**config.mk**
```make
export PLATFORM = ihp-sg13g2
export DESIGN_NAME = arbitro_memoria_dados
export DESIGN_NICKNAME = d
export VERILOG_FILES = /design/src/rtl/memoria_pkg.sv /design/src/rtl/arbitro_rr2.sv /design/src/rtl/arbitro_memoria_dados.sv
export SDC_FILE = /design/constraint.sdc
export NUM_CORES = 1
export LEC_CHECK = 0
export ABC_AREA = 1
export ABC_CLOCK_PERIOD_IN_PS = 800
export BUFFER_PORTS_ARGS = -buffer_cell sg13g2_buf_2
export CORE_MARGIN = 17
export CORE_UTILIZATION = 45
export DETAILED_ROUTE_END_ITERATION = 10
export PLACE_DENSITY_LB_ADDON = 0.15
export SKIP_CTS_REPAIR_TIMING = 1
export SYNTH_ARGS = -nofsm -noshare
export SYNTH_HDL_FRONTEND = slang
export SYNTH_SLANG_ARGS = --single-unit
```
**constraint.sdc**
```tcl
create_clock -name clock -period 0.8 [get_ports clock]
set_input_delay 0.08 -clock clock [delete_from_list [all_inputs] [get_ports clock]]
set_output_delay 0.08 -clock clock [all_outputs]
set_load 0.05 [all_outputs]
```
**src/rtl/memoria_pkg.sv**
```systemverilog
// Shared types and width defaults for the data-memory arbiter.
package memoria_pkg;

    localparam int BITS_PALAVRA_PADRAO  = 16;
    localparam int BITS_ENDERECO_PADRAO = 16;

    typedef enum logic [1:0] {
        OCIOSO,
        EMITE,
        AGUARDA,
        CONCLUI
    } estado_t;

    typedef logic porta_t;

endpackage

```
**src/rtl/arbitro_rr2.sv**
```systemverilog
// Combinational two-way round-robin picker: on a tie the port not granted last wins.
module arbitro_rr2
    import memoria_pkg::*;
(
    input  logic req0,
    input  logic req1,
    input  logic ultimo,
    output logic valido,
    output logic vencedor
);

    porta_t escolha;

    always_comb begin
        escolha = 1'b0;
        if (req0 && req1) begin
            escolha = ~ultimo;
        end else if (req1) begin
            escolha = 1'b1;
        end
    end

    assign valido   = req0 | req1;
    assign vencedor = escolha;

endmodule

```
**src/rtl/arbitro_memoria_dados.sv**
```systemverilog
// Round-robin arbiter/sequencer giving two ports one-at-a-time access to the 16-bit data memory.
module arbitro_memoria_dados
    import memoria_pkg::*;
#(
    parameter int BITS_PALAVRA  = BITS_PALAVRA_PADRAO,
    parameter int BITS_ENDERECO = BITS_ENDERECO_PADRAO
)
(
    input  logic                     clock,
    input  logic                     reset,
    input  logic                     req0,
    input  logic                     we0,
    input  logic [BITS_ENDERECO-1:0] addr0,
    input  logic [BITS_PALAVRA-1:0]  wdata0,
    output logic                     ack0,
    output logic [BITS_PALAVRA-1:0]  rdata0,
    input  logic                     req1,
    input  logic                     we1,
    input  logic [BITS_ENDERECO-1:0] addr1,
    input  logic [BITS_PALAVRA-1:0]  wdata1,
    output logic                     ack1,
    output logic [BITS_PALAVRA-1:0]  rdata1,
    output logic                     mem_hab_escrita,
    output logic [BITS_ENDERECO-1:0] mem_endereco,
    output logic [BITS_PALAVRA-1:0]  mem_entrada,
    input  logic [BITS_PALAVRA-1:0]  mem_saida,
    output logic                     ocupado,
    output logic                     concedido
);

    estado_t estado, prox;
    porta_t  ultimo, lat_porta, vencedor;
    logic    lat_we, valido;

    arbitro_rr2 u_arbitro (
        .req0     (req0),
        .req1     (req1),
        .ultimo   (ultimo),
        .valido   (valido),
        .vencedor (vencedor)
    );

    always_ff @(posedge clock) begin
        if (!reset) begin
            estado <= OCIOSO;
        end else begin
            estado <= prox;
        end
    end

    always_comb begin
        prox = estado;
        case (estado)
            OCIOSO:  if (valido) prox = EMITE;
            EMITE:   prox = AGUARDA;
            AGUARDA: prox = CONCLUI;
            CONCLUI: prox = OCIOSO;
            default: prox = OCIOSO;
        endcase
    end

    // Requests are only looked at in OCIOSO; the latch alone drives the memory afterwards.
    always_ff @(posedge clock) begin
        if (!reset) begin
            ultimo       <= 1'b1;
            lat_porta    <= 1'b0;
            lat_we       <= 1'b0;
            mem_endereco <= '0;
            mem_entrada  <= '0;
        end else if (estado == OCIOSO && valido) begin
            ultimo       <= vencedor;
            lat_porta    <= vencedor;
            lat_we       <= vencedor ? we1 : we0;
            mem_endereco <= vencedor ? addr1 : addr0;
            mem_entrada  <= vencedor ? wdata1 : wdata0;
        end
    end

    always_ff @(posedge clock) begin
        if (!reset) begin
            rdata0 <= '0;
            rdata1 <= '0;
        end else if (estado == AGUARDA) begin
            if (lat_porta) begin
                rdata1 <= mem_saida;
            end else begin
                rdata0 <= mem_saida;
            end
        end
    end

    // Reset gates the write strobe and acks so an aborted access never reaches memory.
    always_comb begin
        mem_hab_escrita = reset && (estado == EMITE) && lat_we;
        ack0            = reset && (estado == CONCLUI) && !lat_porta;
        ack1            = reset && (estado == CONCLUI) && lat_porta;
        ocupado         = (estado != OCIOSO);
    end

    assign concedido = lat_porta;

endmodule

```
**ihp-sg13g2_excerpts/config.mk**
```make
# Excerpt of ihp-sg13g2/config.mk
# The design's config.mk overrides what is set with ?=.
export DONT_USE_CELLS += \
sg13g2_lgcp_1 \
sg13g2_sighold \
sg13g2_slgcp_1 \
sg13g2_dfrbp_2
export IO_PLACER_V ?= Metal2
export IO_PLACER_H ?= Metal3
export MIN_ROUTING_LAYER    ?= Metal2
export MAX_ROUTING_LAYER    ?= Metal5
```
**ihp-sg13g2_excerpts/tech.lef**
```lef
# Excerpt of ihp-sg13g2/lef/sg13g2_tech.lef
LAYER Metal2
  TYPE ROUTING ;
  DIRECTION VERTICAL ;
  PITCH 0.48 ;
  WIDTH 0.20 ;
END Metal2
LAYER Metal3
  TYPE ROUTING ;
  DIRECTION HORIZONTAL ;
  PITCH 0.42 ;
  WIDTH 0.20 ;
END Metal3
LAYER Metal4
  TYPE ROUTING ;
  DIRECTION VERTICAL ;
  PITCH 0.48 ;
  WIDTH 0.20 ;
END Metal4
LAYER Metal5
  TYPE ROUTING ;
  DIRECTION HORIZONTAL ;
  PITCH 0.42 ;
  WIDTH 0.20 ;
END Metal5
# Excerpt of ihp-sg13g2/lef/sg13g2_stdcell.lef
SITE CoreSite
  CLASS CORE ;
  SIZE 0.48 BY 3.78 ;
END CoreSite
```
**ihp-sg13g2_excerpts/setRC.tcl**
```tcl
# Excerpt of ihp-sg13g2/setRC.tcl
# Resistance in kohm and capacitance in pF, per um of wire. Final timing uses extracted values instead.
set_layer_rc -layer Metal2 -resistance 2.53519E-03 -capacitance 1.69121E-04
set_layer_rc -layer Metal3 -resistance 1.54329E-03 -capacitance 1.82832E-04
set_layer_rc -layer Metal4 -resistance 6.31424E-04 -capacitance 1.66454E-04
set_layer_rc -layer Metal5 -resistance 6.84051E-04 -capacitance 8.57431E-05
set_wire_rc -signal -resistance 2.07259E-03 -capacitance 1.73072E-04
set_wire_rc -clock -resistance 2.48603E-03 -capacitance 1.44812E-04
```
**ihp-sg13g2_excerpts/cells.lib**
```liberty
/* An excerpt, not the whole library; the values are those that the flow read. It holds, for a
   selection of cell families, the type with the most instances after synthesis of run 1. Some cells
   of the worst setup path after layout of run 1 are included. Delay tables are given for some arcs
   of that path, cut to the rows and columns near its slews and loads. The other tables are samples,
   cut to their first index points. Everything else is left out. */
/* ihp-sg13g2/lib/sg13g2_stdcell_typ_1p20V_25C.lib */
library (sg13g2_stdcell_typ_1p20V_25C) {
  delay_model : table_lookup;
  capacitive_load_unit (1,pf);
  leakage_power_unit : "1pW";
  time_unit : "1ns";
  voltage_unit : "1V";
  nom_temperature : 25;
  nom_voltage : 1.2;
  operating_conditions (sg13g2_stdcell_typ_1p20V_25C) {
    process : 1;
    temperature : 25;
    voltage : 1.2;
  }
  lu_table_template (TIMING_DELAY_7x7ds1) {
    variable_1 : input_net_transition;
    variable_2 : total_output_net_capacitance;
  }
  power_lut_template (passive_POWER_7x1ds1) {
    variable_1 : input_transition_time;
  }
  cell (sg13g2_buf_2) {
    area : 9.072;
    pin (X) {
      direction : "output";
      function : "A";
      max_capacitance : 0.6;
      timing () {
        related_pin : "A";
        timing_sense : positive_unate;
        timing_type : combinational;
        cell_fall (TIMING_DELAY_7x7ds1) {
          index_1 ("0.0186, 0.0966");
          index_2 ("0.001, 0.0468, 0.078");
          values ( \
            "0.0610477, 0.122568, 0.157706", \
            "0.0973287, 0.160149, 0.195372" \
          );
        }
      }
    }
    pin (A) {
      direction : "input";
      capacitance : 0.00261926;
    }
  }
  cell (sg13g2_buf_8) {
    area : 23.5872;
    cell_leakage_power : 692.69;
    pin (X) {
      direction : "output";
      function : "A";
      max_capacitance : 2.4;
    }
    pin (A) {
      direction : "input";
      capacitance : 0.00856578;
    }
  }
  cell (sg13g2_dfrbpq_1) {
    area : 48.9888;
    cell_leakage_power : 510.516;
    pin (Q) {
      direction : "output";
      function : "IQ";
      max_capacitance : 0.3;
    }
    pin (CLK) {
      direction : "input";
      capacitance : 0.00276968;
      internal_power () {
        rise_power (passive_POWER_7x1ds1) {
          index_1 ("0.0186, 0.0966, 0.174");
          values ( \
            "0.0110468, 0.0106605, 0.0106869" \
          );
        }
      }
    }
    pin (D) {
      direction : "input";
      capacitance : 0.00141962;
    }
    pin (RESET_B) {
      direction : "input";
      capacitance : 0.00508666;
    }
    ff (IQ,IQN) {
      clear : "RESET_B'";
      clocked_on : "CLK";
      next_state : "D";
    }
  }
  cell (sg13g2_dfrbpq_2) {
    area : 50.8032;
    pin (Q) {
      direction : "output";
      function : "IQ";
      max_capacitance : 0.6;
      timing () {
        related_pin : "CLK";
        timing_sense : non_unate;
        timing_type : rising_edge;
        cell_fall (TIMING_DELAY_7x7ds1) {
          index_1 ("0.0186, 0.0966, 0.174");
          index_2 ("0.001, 0.0468, 0.078");
          values ( \
            "0.166796, 0.229169, 0.264228", \
            "0.204373, 0.266674, 0.301771", \
            "0.229688, 0.291984, 0.327085" \
          );
        }
      }
    }
    pin (CLK) {
      direction : "input";
      capacitance : 0.00277906;
    }
    pin (D) {
      direction : "input";
      capacitance : 0.00142328;
    }
    pin (RESET_B) {
      direction : "input";
      capacitance : 0.00513072;
    }
    ff (IQ,IQN) {
      clear : "RESET_B'";
      clocked_on : "CLK";
      next_state : "D";
    }
  }
  cell (sg13g2_inv_4) {
    area : 10.8864;
    pin (Y) {
      direction : "output";
      function : "!(A)";
      max_capacitance : 1.2;
      timing () {
        related_pin : "A";
        timing_sense : negative_unate;
        timing_type : combinational;
        cell_rise (TIMING_DELAY_7x7ds1) {
          index_1 ("0.0186, 0.0966");
          index_2 ("0.001, 0.0936, 0.156");
          values ( \
            "0.01671, 0.0844096, 0.127816", \
            "0.031066, 0.126824, 0.17191" \
          );
        }
      }
    }
    pin (A) {
      direction : "input";
      capacitance : 0.0112211;
    }
  }
  cell (sg13g2_nand2_1) {
    area : 7.2576;
    cell_leakage_power : 81.2456;
    pin (Y) {
      direction : "output";
      function : "!(A*B)";
      max_capacitance : 0.3;
    }
    pin (A) {
      direction : "input";
      capacitance : 0.00288593;
    }
    pin (B) {
      direction : "input";
      capacitance : 0.00297812;
    }
  }
  cell (sg13g2_nand2_2) {
    area : 10.8864;
    pin (Y) {
      direction : "output";
      function : "!(A*B)";
      max_capacitance : 0.6;
      timing () {
        related_pin : "A";
        timing_sense : negative_unate;
        timing_type : combinational;
        cell_fall (TIMING_DELAY_7x7ds1) {
          index_1 ("0.0186, 0.0966");
          index_2 ("0.001, 0.0468");
          values ( \
            "0.027759, 0.128487", \
            "0.0486642, 0.169885" \
          );
        }
      }
      timing () {
        related_pin : "B";
        timing_sense : negative_unate;
        timing_type : combinational;
        cell_fall (TIMING_DELAY_7x7ds1) {
          index_1 ("0.0186, 0.0966");
          index_2 ("0.001, 0.0468");
          values ( \
            "0.0335398, 0.133185", \
            "0.0573555, 0.170153" \
          );
        }
      }
    }
    pin (A) {
      direction : "input";
      capacitance : 0.00559162;
    }
    pin (B) {
      direction : "input";
      capacitance : 0.00571313;
    }
  }
  cell (sg13g2_nor2_1) {
    area : 7.2576;
    cell_leakage_power : 82.9235;
    pin (Y) {
      direction : "output";
      function : "!(A+B)";
      max_capacitance : 0.3;
      timing () {
        related_pin : "B";
        timing_sense : negative_unate;
        timing_type : combinational;
        cell_fall (TIMING_DELAY_7x7ds1) {
          index_1 ("0.0186, 0.0966, 0.174");
          index_2 ("0.001, 0.0234");
          values ( \
            "0.0219387, 0.0737406", \
            "0.0431965, 0.119781", \
            "0.0545436, 0.154157" \
          );
        }
      }
    }
    pin (A) {
      direction : "input";
      capacitance : 0.00304068;
    }
    pin (B) {
      direction : "input";
      capacitance : 0.00291906;
    }
  }
  cell (sg13g2_nor2_2) {
    area : 10.8864;
    pin (Y) {
      direction : "output";
      function : "!(A+B)";
      max_capacitance : 0.3;
      timing () {
        related_pin : "B";
        timing_sense : negative_unate;
        timing_type : combinational;
        cell_rise (TIMING_DELAY_7x7ds1) {
          index_1 ("0.0186, 0.0966");
          index_2 ("0.001, 0.0234, 0.039, 0.0648");
          values ( \
            "0.0310609, 0.0993172, 0.144975, 0.219761", \
            "0.0515849, 0.133242, 0.179925, 0.255235" \
          );
        }
      }
    }
    pin (A) {
      direction : "input";
      capacitance : 0.00580332;
    }
    pin (B) {
      direction : "input";
      capacitance : 0.00560432;
    }
  }
  cell (sg13g2_o21ai_1) {
    area : 9.072;
    cell_leakage_power : 126.64;
    pin (Y) {
      direction : "output";
      function : "!((A1+A2)*B1)";
      max_capacitance : 0.3;
    }
    pin (A1) {
      direction : "input";
      capacitance : 0.00337155;
    }
    pin (A2) {
      direction : "input";
      capacitance : 0.0033406;
    }
    pin (B1) {
      direction : "input";
      capacitance : 0.00320963;
    }
  }
}
```
Cells and area after synthesis of run 1, for the excerpt's cell types
- cells by type (library cell ; number ; total area (sq um)):
    nor2_1 ; 130 ; 943.5
    dfrbpq_1 ; 69 ; 3380.2
    nand2_1 ; 62 ; 450.0
    o21ai_1 ; 49 ; 444.5
    nand2_2 ; 13 ; 141.5
    buf_8 ; 10 ; 235.9
    buf_2 ; 6 ; 54.4
    inv_4 ; 2 ; 21.8
    nor2_2 ; 2 ; 21.8
    other types (12) ; 76 ; 687.7
    all cells ; 419 ; 6381.2

Cell delays on the worst setup path of the routed design of run 1
Loads are pin plus wire capacitance. Wire resistance can move a delay away from a plain table lookup.
- kind: register -> register
- launch clock arrival: 0.3248 ns
- arcs (library cell ; arc ; transitions ; wire delay to the input (ns) ; input transition (ns) ; fanout ; output load (pF) ; arc delay (ns) ; arrival at the output (ns)):
    dfrbpq_2 ; CLK -> Q ; rise -> fall ; 0.0000 ; 0.0322 ; 2 ; 0.0131 ; 0.1898 ; 0.5146
    buf_2 ; A -> X ; fall -> fall ; 0.0000 ; 0.0333 ; 1 ; 0.0144 ; 0.0859 ; 0.6006
    inv_4 ; A -> Y ; fall -> rise ; 0.0002 ; 0.0345 ; 2 ; 0.0105 ; 0.0271 ; 0.6279
    nand2_2 ; B -> Y ; rise -> fall ; 0.0001 ; 0.0207 ; 2 ; 0.0173 ; 0.0698 ; 0.6977
    nor2_2 ; B -> Y ; fall -> rise ; 0.0001 ; 0.0632 ; 3 ; 0.0305 ; 0.1397 ; 0.8375
    buf_8 ; A -> X ; rise -> rise ; 0.0003 ; 0.1417 ; 2 ; 0.0370 ; 0.1224 ; 0.9602
    buf_16 ; A -> X ; rise -> rise ; 0.0005 ; 0.0361 ; 8 ; 0.0609 ; 0.0759 ; 1.0365
    buf_16 ; A -> X ; rise -> rise ; 0.0017 ; 0.0289 ; 7 ; 0.0378 ; 0.0682 ; 1.1064
    nand2_2 ; A -> Y ; rise -> fall ; 0.0004 ; 0.0234 ; 1 ; 0.0071 ; 0.0425 ; 1.1493
    nor2_2 ; B -> Y ; fall -> rise ; 0.0001 ; 0.0346 ; 1 ; 0.0068 ; 0.0538 ; 1.2032
    nor2_1 ; B -> Y ; rise -> fall ; 0.0001 ; 0.0473 ; 1 ; 0.0022 ; 0.0331 ; 1.2363
- data arrival time: 1.2364 ns
- data required time: 1.0136 ns
- slack: -0.2228 ns

==> out/results.tsv, run 1 <==
metric	value	unit
status	finished with violations	
violations	hold timing, fanout limit, setup timing	
path_max_fanout	8	
yosysUniqueCellTypes	21	
layout_commonest_cell	buf_2	
hold_viol	1	
clockBufferDepth	2	
grt_setup_unrepaired	true	
die-area	0.0234	mm^2
place_area	0.00877	mm^2
worstHoldPathType	in2reg	
routed_wl	16.6	mm
drv_fanout	1	
nWellTaps	0	
finalSetupViolCount	71	
fin_crit	1.02	ns
fp.coreArea	0.0139	mm^2
synth_compound_area_frac	0.0725	
io_pins	155	
fin_ws	-0.223	ns
die-width	153	um
start_util	0.459	
slew_headroom	0.904	
worst-slew-pin-transition	0.240	ns
finalMaxSlewViolations	0	
nFillCells	569	
drt-pass1-iter-count	4	
numPlacedInstances	673	
grt-ovfl-total	0	
regArea	0.00339	mm^2
gp_congestion	0.547	
synth_area	0.00638	mm^2
critPathKind	reg2reg	
cp.required	1.01	ns
num_vias	3637	
stdcell_area	0.0109	mm^2
grt_pass1_wl	22.2	mm
grt_antenna_before_repair	0	
synth_mux_area_frac	0	
path_clk_slew	0.03	ns
fin_skew	0.00996	ns
synth-xor-area-share	0	
dp_hpwl	11.7	mm
wl_per_cell	21.9	um
cts_tree	done	
synthSimpleGateAreaFrac	0.329	
fin_util	0.784	
yosys_warnings	1	
whs	-0.00782	ns
htree_num_levels	4	
end_kind	register	
ys_seq_area_frac	0.530	
fmax	978	MHz
grt_usage	0.0834	
yosys_register_bits	69	
syn_to_final_growth	70.6	%
syn_inst	419	
tns	-12.04	ns
drc	0	
synth_comb_area_leader	simple AND/OR/NAND/NOR gates	
maxCapViolCount	0	
min_period_over_period	1.28	
cts_sinks	69	
drive_above_1_share	0.397	
insertedDiodeCount	0	
multi_input_area	0.00283	mm^2
first_iter_violations	200	
fin_cells	756	
synth.avg_cell_area	15.2	um^2
portBuffers	154	
cp-start-kind	register	
viasPerCell	4.81	
final_cell_mix	buf_2 (132), nor2_1 (101), tiehi (69)	
grt_max_degree	17	
total_leakage_power	299	nW
nets	833	
root_buffer	buf_4	
die_h	153	um
worst_ir_drop_vdd	9.94	mV
grt_pass1_vias	3528	
ant_nets	0	
cts_buffers	17	
fp-row-count	31	
powerDensity	919	mW/mm^2
arrival	1.24	ns
insertion_delay	0.33	ns
==> metal layers <==
layer   vias to the layer above  global-route usage  routed length (um)
Metal4                        0                   0                 469
Metal5                        -                   0                   0
Metal1                     1980                   -                   -
Metal3                       64               0.127                6360
Metal2                     1593               0.218                9750
==> critical path, stage by stage (launching register included) <==
cell	delay [ns]
dfrbpq_2	0.19
buf_2	0.09
inv_4	0.03
nand2_2	0.07
nor2_2	0.14
buf_8	0.12
buf_16	0.08
buf_16	0.07
nand2_2	0.04
nor2_2	0.05
nor2_1	0.03
==> state kept, by name, indices dropped and copies added, names as in the netlist <==
| register | count |
|---|---|
| rdata1 | 16 |
| mem_endereco | 16 |
| rdata0 | 16 |
| concedido | 1 |
| estado | 2 |
| lat_we | 1 |
| mem_entrada | 16 |
| ultimo | 1 |
==> logic make-up after synthesis <==
logic type	Yosys count
AND/OR/NAND/NOR	266
flip-flops	69
other	1
buffers and inverters	32
AO/OA/AOI/OAI	51
==> final cells by class <==
cell class                 count  area share
clock buffer                  17      0.0360
timing repair buffer         267       0.337
clock inverter                11     0.00550
sequential                    69       0.311
tie                           69      0.0460
inverter                       6     0.00483
multi-input combinational    317       0.260
==> synth_stat cells <==
| cell type | n | area (um^2) |
|---|---|---|
| nor2_1 | 130 | 943 |
| dfrbpq_1 | 69 | 3380 |
| nand2_1 | 62 | 450 |
| o21ai_1 | 49 | 445 |
| nor2b_1 | 32 | 290 |
| nor3_1 | 20 | 181 |
| nand2_2 | 13 | 142 |
| buf_8 | 10 | 236 |
| buf_1 | 7 | 50.8 |
| buf_2 | 6 | 54.4 |
| buf_4 | 3 | 43.5 |
| nand2b_1 | 3 | 27.2 |
| a21oi_1 | 2 | 18.1 |
| inv_1 | 2 | 10.9 |
| inv_2 | 2 | 14.5 |
| inv_4 | 2 | 21.8 |
| nand3_1 | 2 | 18.1 |
| nor2_2 | 2 | 21.8 |
| and3_1 | 1 | 12.7 |
| nand3b_1 | 1 | 12.7 |
| tiehi | 1 | 7.26 |
==> power by group <==
group	total, mW	internal (mW)	switching, mW
Sequential	5.15	5.04	0.116
Combinational	2.30	1.12	1.18
Clock	2.55	1.55	1.00
Total	10.0	7.71	2.30
==> stage by stage <==
stage	worst slack, ns	power, mW
global placement	-0.0702	6.91
CTS	-0.341	9.49
floorplan	-0.143	6.36
finish	-0.223	10.0
detailed placement	-0.0871	6.94
global route	-0.298	10.4
==> path summary, 6_finish.rpt <==
path                                from                             to  slack (ns)  cells after the start
hold reg to reg   rdata0[0]$_SDFFE_PN0P_         rdata0[0]$_SDFFE_PN0P_        0.31                      2
setup / recovery  estado[1]$_SDFFE_PN0P_  mem_endereco[12]$_SDFFE_PN0P_       -0.22                     10
setup reg to reg  estado[1]$_SDFFE_PN0P_  mem_endereco[12]$_SDFFE_PN0P_       -0.22                     10
hold / removal                wdata1[15]   mem_entrada[15]$_SDFFE_PN0P_      -0.008                      4
(Power assumes the default switching activity.)
==> run 2, diff against run 1 <==
--- a/config.mk
+++ b/config.mk
@@ -7,11 +7,12 @@
 export LEC_CHECK = 0
 export ABC_AREA = 1
 export ABC_CLOCK_PERIOD_IN_PS = 800
-export BUFFER_PORTS_ARGS = -buffer_cell sg13g2_buf_2
 export CORE_MARGIN = 17
-export CORE_UTILIZATION = 45
+export CORE_UTILIZATION = 56
 export DETAILED_ROUTE_END_ITERATION = 10
+export DONT_BUFFER_PORTS = 1
 export PLACE_DENSITY_LB_ADDON = 0.15
+export SETUP_SLACK_MARGIN = 0.05
 export SKIP_CTS_REPAIR_TIMING = 1
 export SYNTH_ARGS = -nofsm -noshare
 export SYNTH_HDL_FRONTEND = slang
==> out/results.tsv, run 2 (synthesized netlist as in run 1, its figures left out) <==
metric	value	unit
grt_usage	0.0964	
p_comb_frac	0.236	
num_vias	4171	
ant_nets	0	
portBuffers	0	
p_seq_frac	0.502	
cp-start-kind	register	
end_kind	output pin	
fin_skew	0.00537	ns
io_pins	155	
stdcell_area	0.0105	mm^2
cts_buffers	17	
final_cell_mix	buf_8 (113), nor2_1 (93), tiehi (69)	
clockBufferDepth	2	
htree_num_levels	4	
status	finished with violations	
power.switching	2.62	mW
fmax	887	MHz
grt_pass1_wl	21.0	mm
slew_headroom	0.904	
drive_above_1_share	0.436	
start_util	0.589	
place_area	0.00776	mm^2
die-width	141	um
grt_max_degree	54	
total_leakage_power	185	nW
cp.required	0.72	ns
syn_to_final_growth	64.4	%
violations	hold timing, fanout limit, setup timing	
grt_pass1_vias	3177	
tns	-14.64	ns
path_clk_slew	0.04	ns
grt-ovfl-total	0	
min_period_over_period	1.41	
routed_wl	22.4	mm
drc	0	
dp_slack	-0.0972	ns
cts_sinks	69	
drt-pass1-iter-count	5	
grt_antenna_before_repair	0	
fp-row-count	27	
root_buffer	buf_4	
cts_tree	done	
intPower	7.92	mW
worstHoldPathType	in2reg	
fin_util	0.969	
drv_fanout	1	
grt_setup_unrepaired	true	
finalMaxSlewViolations	0	
powerDensity	1000	mW/mm^2
fp.coreArea	0.0108	mm^2
die_h	141	um
whs	-0.149	ns
insertion_delay	0.34	ns
first_iter_violations	453	
maxCapViolCount	0	
fin_ws	-0.328	ns
hold_viol	51	
fin_crit	1.13	ns
nWellTaps	0	
wl_per_cell	34.1	um
worst-slew-pin-transition	0.240	ns
p_sw_frac	0.249	
dp_hpwl	11.1	mm
critPathKind	reg2out	
insertedDiodeCount	0	
viasPerCell	6.36	
arrival	1.05	ns
layout_commonest_cell	buf_8	
path_max_fanout	3	
die-area	0.0198	mm^2
worst_ir_drop_vdd	13.4	mV
nets	729	
finalSetupViolCount	71	
clkPwrFrac	0.262	
gp_congestion	0.576	
## run 2: cell count changes in the layout (fill, tap and decap cells not counted), moves of 6 or more
| cell | change |
|---|---|
| nor2_2 | +8 |
| buf_4 | -21 |
| dlygate4sd3_1 | -28 |
| dfrbpq_1 | -61 |
| buf_1 | +14 |
| nor2_1 | -8 |
| buf_8 | +57 |
| buf_2 | -119 |
| nand2_2 | +6 |
| nand2_1 | -6 |
| dfrbpq_2 | +61 |
## run 2: final cells by class
class | count | area, um^2
sequential | 69 | 3500
timing repair buffer | 163 | 3110
multi-input combinational | 317 | 2850
tie | 69 | 501
clock buffer | 21 | 421
fill | 127 | 334
clock inverter | 11 | 59.9
inverter | 6 | 52.6
## run 2: stage by stage
stage / power [mW] / instances
after floorplan: 6.36 / 487
after global placement: 6.64 / 578
after detailed placement: 6.68 / 578
after CTS: 9.29 / 610
after global routing: 10.8 / 656
final: 10.5 / 656
## run 2: worst paths after layout
path / start / end / slack, ns / cells past startpoint
min: reset / rdata0[1]$_SDFFE_PN0P_ / -0.15 / 2
max: estado[0]$_SDFFE_PN0P_ / ack1 / -0.33 / 4
min reg2reg: rdata1[1]$_SDFFE_PN0P_ / rdata1[1]$_SDFFE_PN0P_ / 0.33 / 2
max reg2reg: estado[1]$_SDFFE_PN0P_ / rdata1[2]$_SDFFE_PN0P_ / -0.27 / 9
## run 2: worst max-delay path: stages (launching register included)
cell      delay [ns]
dfrbpq_2        0.20
buf_2           0.11
nand2_2         0.09
nor3_2          0.17
buf_8           0.14
## run 2: power by group through the flow
stage                     sequential, mW  combinational [mW]  clock, mW
final                               5.28                2.49       2.76
after global routing                5.30                2.61       2.92
after CTS                           5.14                1.51       2.65
after detailed placement            5.18                1.50          0
after global placement              5.17                1.47          0
after floorplan                     5.61               0.756          0
## run 2: layer usage
| layer | vias to the layer above | global-route usage | wire, um |
|---|---|---|---|
| Metal5 | - | 0 | 0 |
| Metal4 | 0 | 0 | 2630 |
| Metal3 | 350 | 0.141 | 8220 |
| Metal2 | 2050 | 0.258 | 11500 |
| Metal1 | 1771 | - | - |
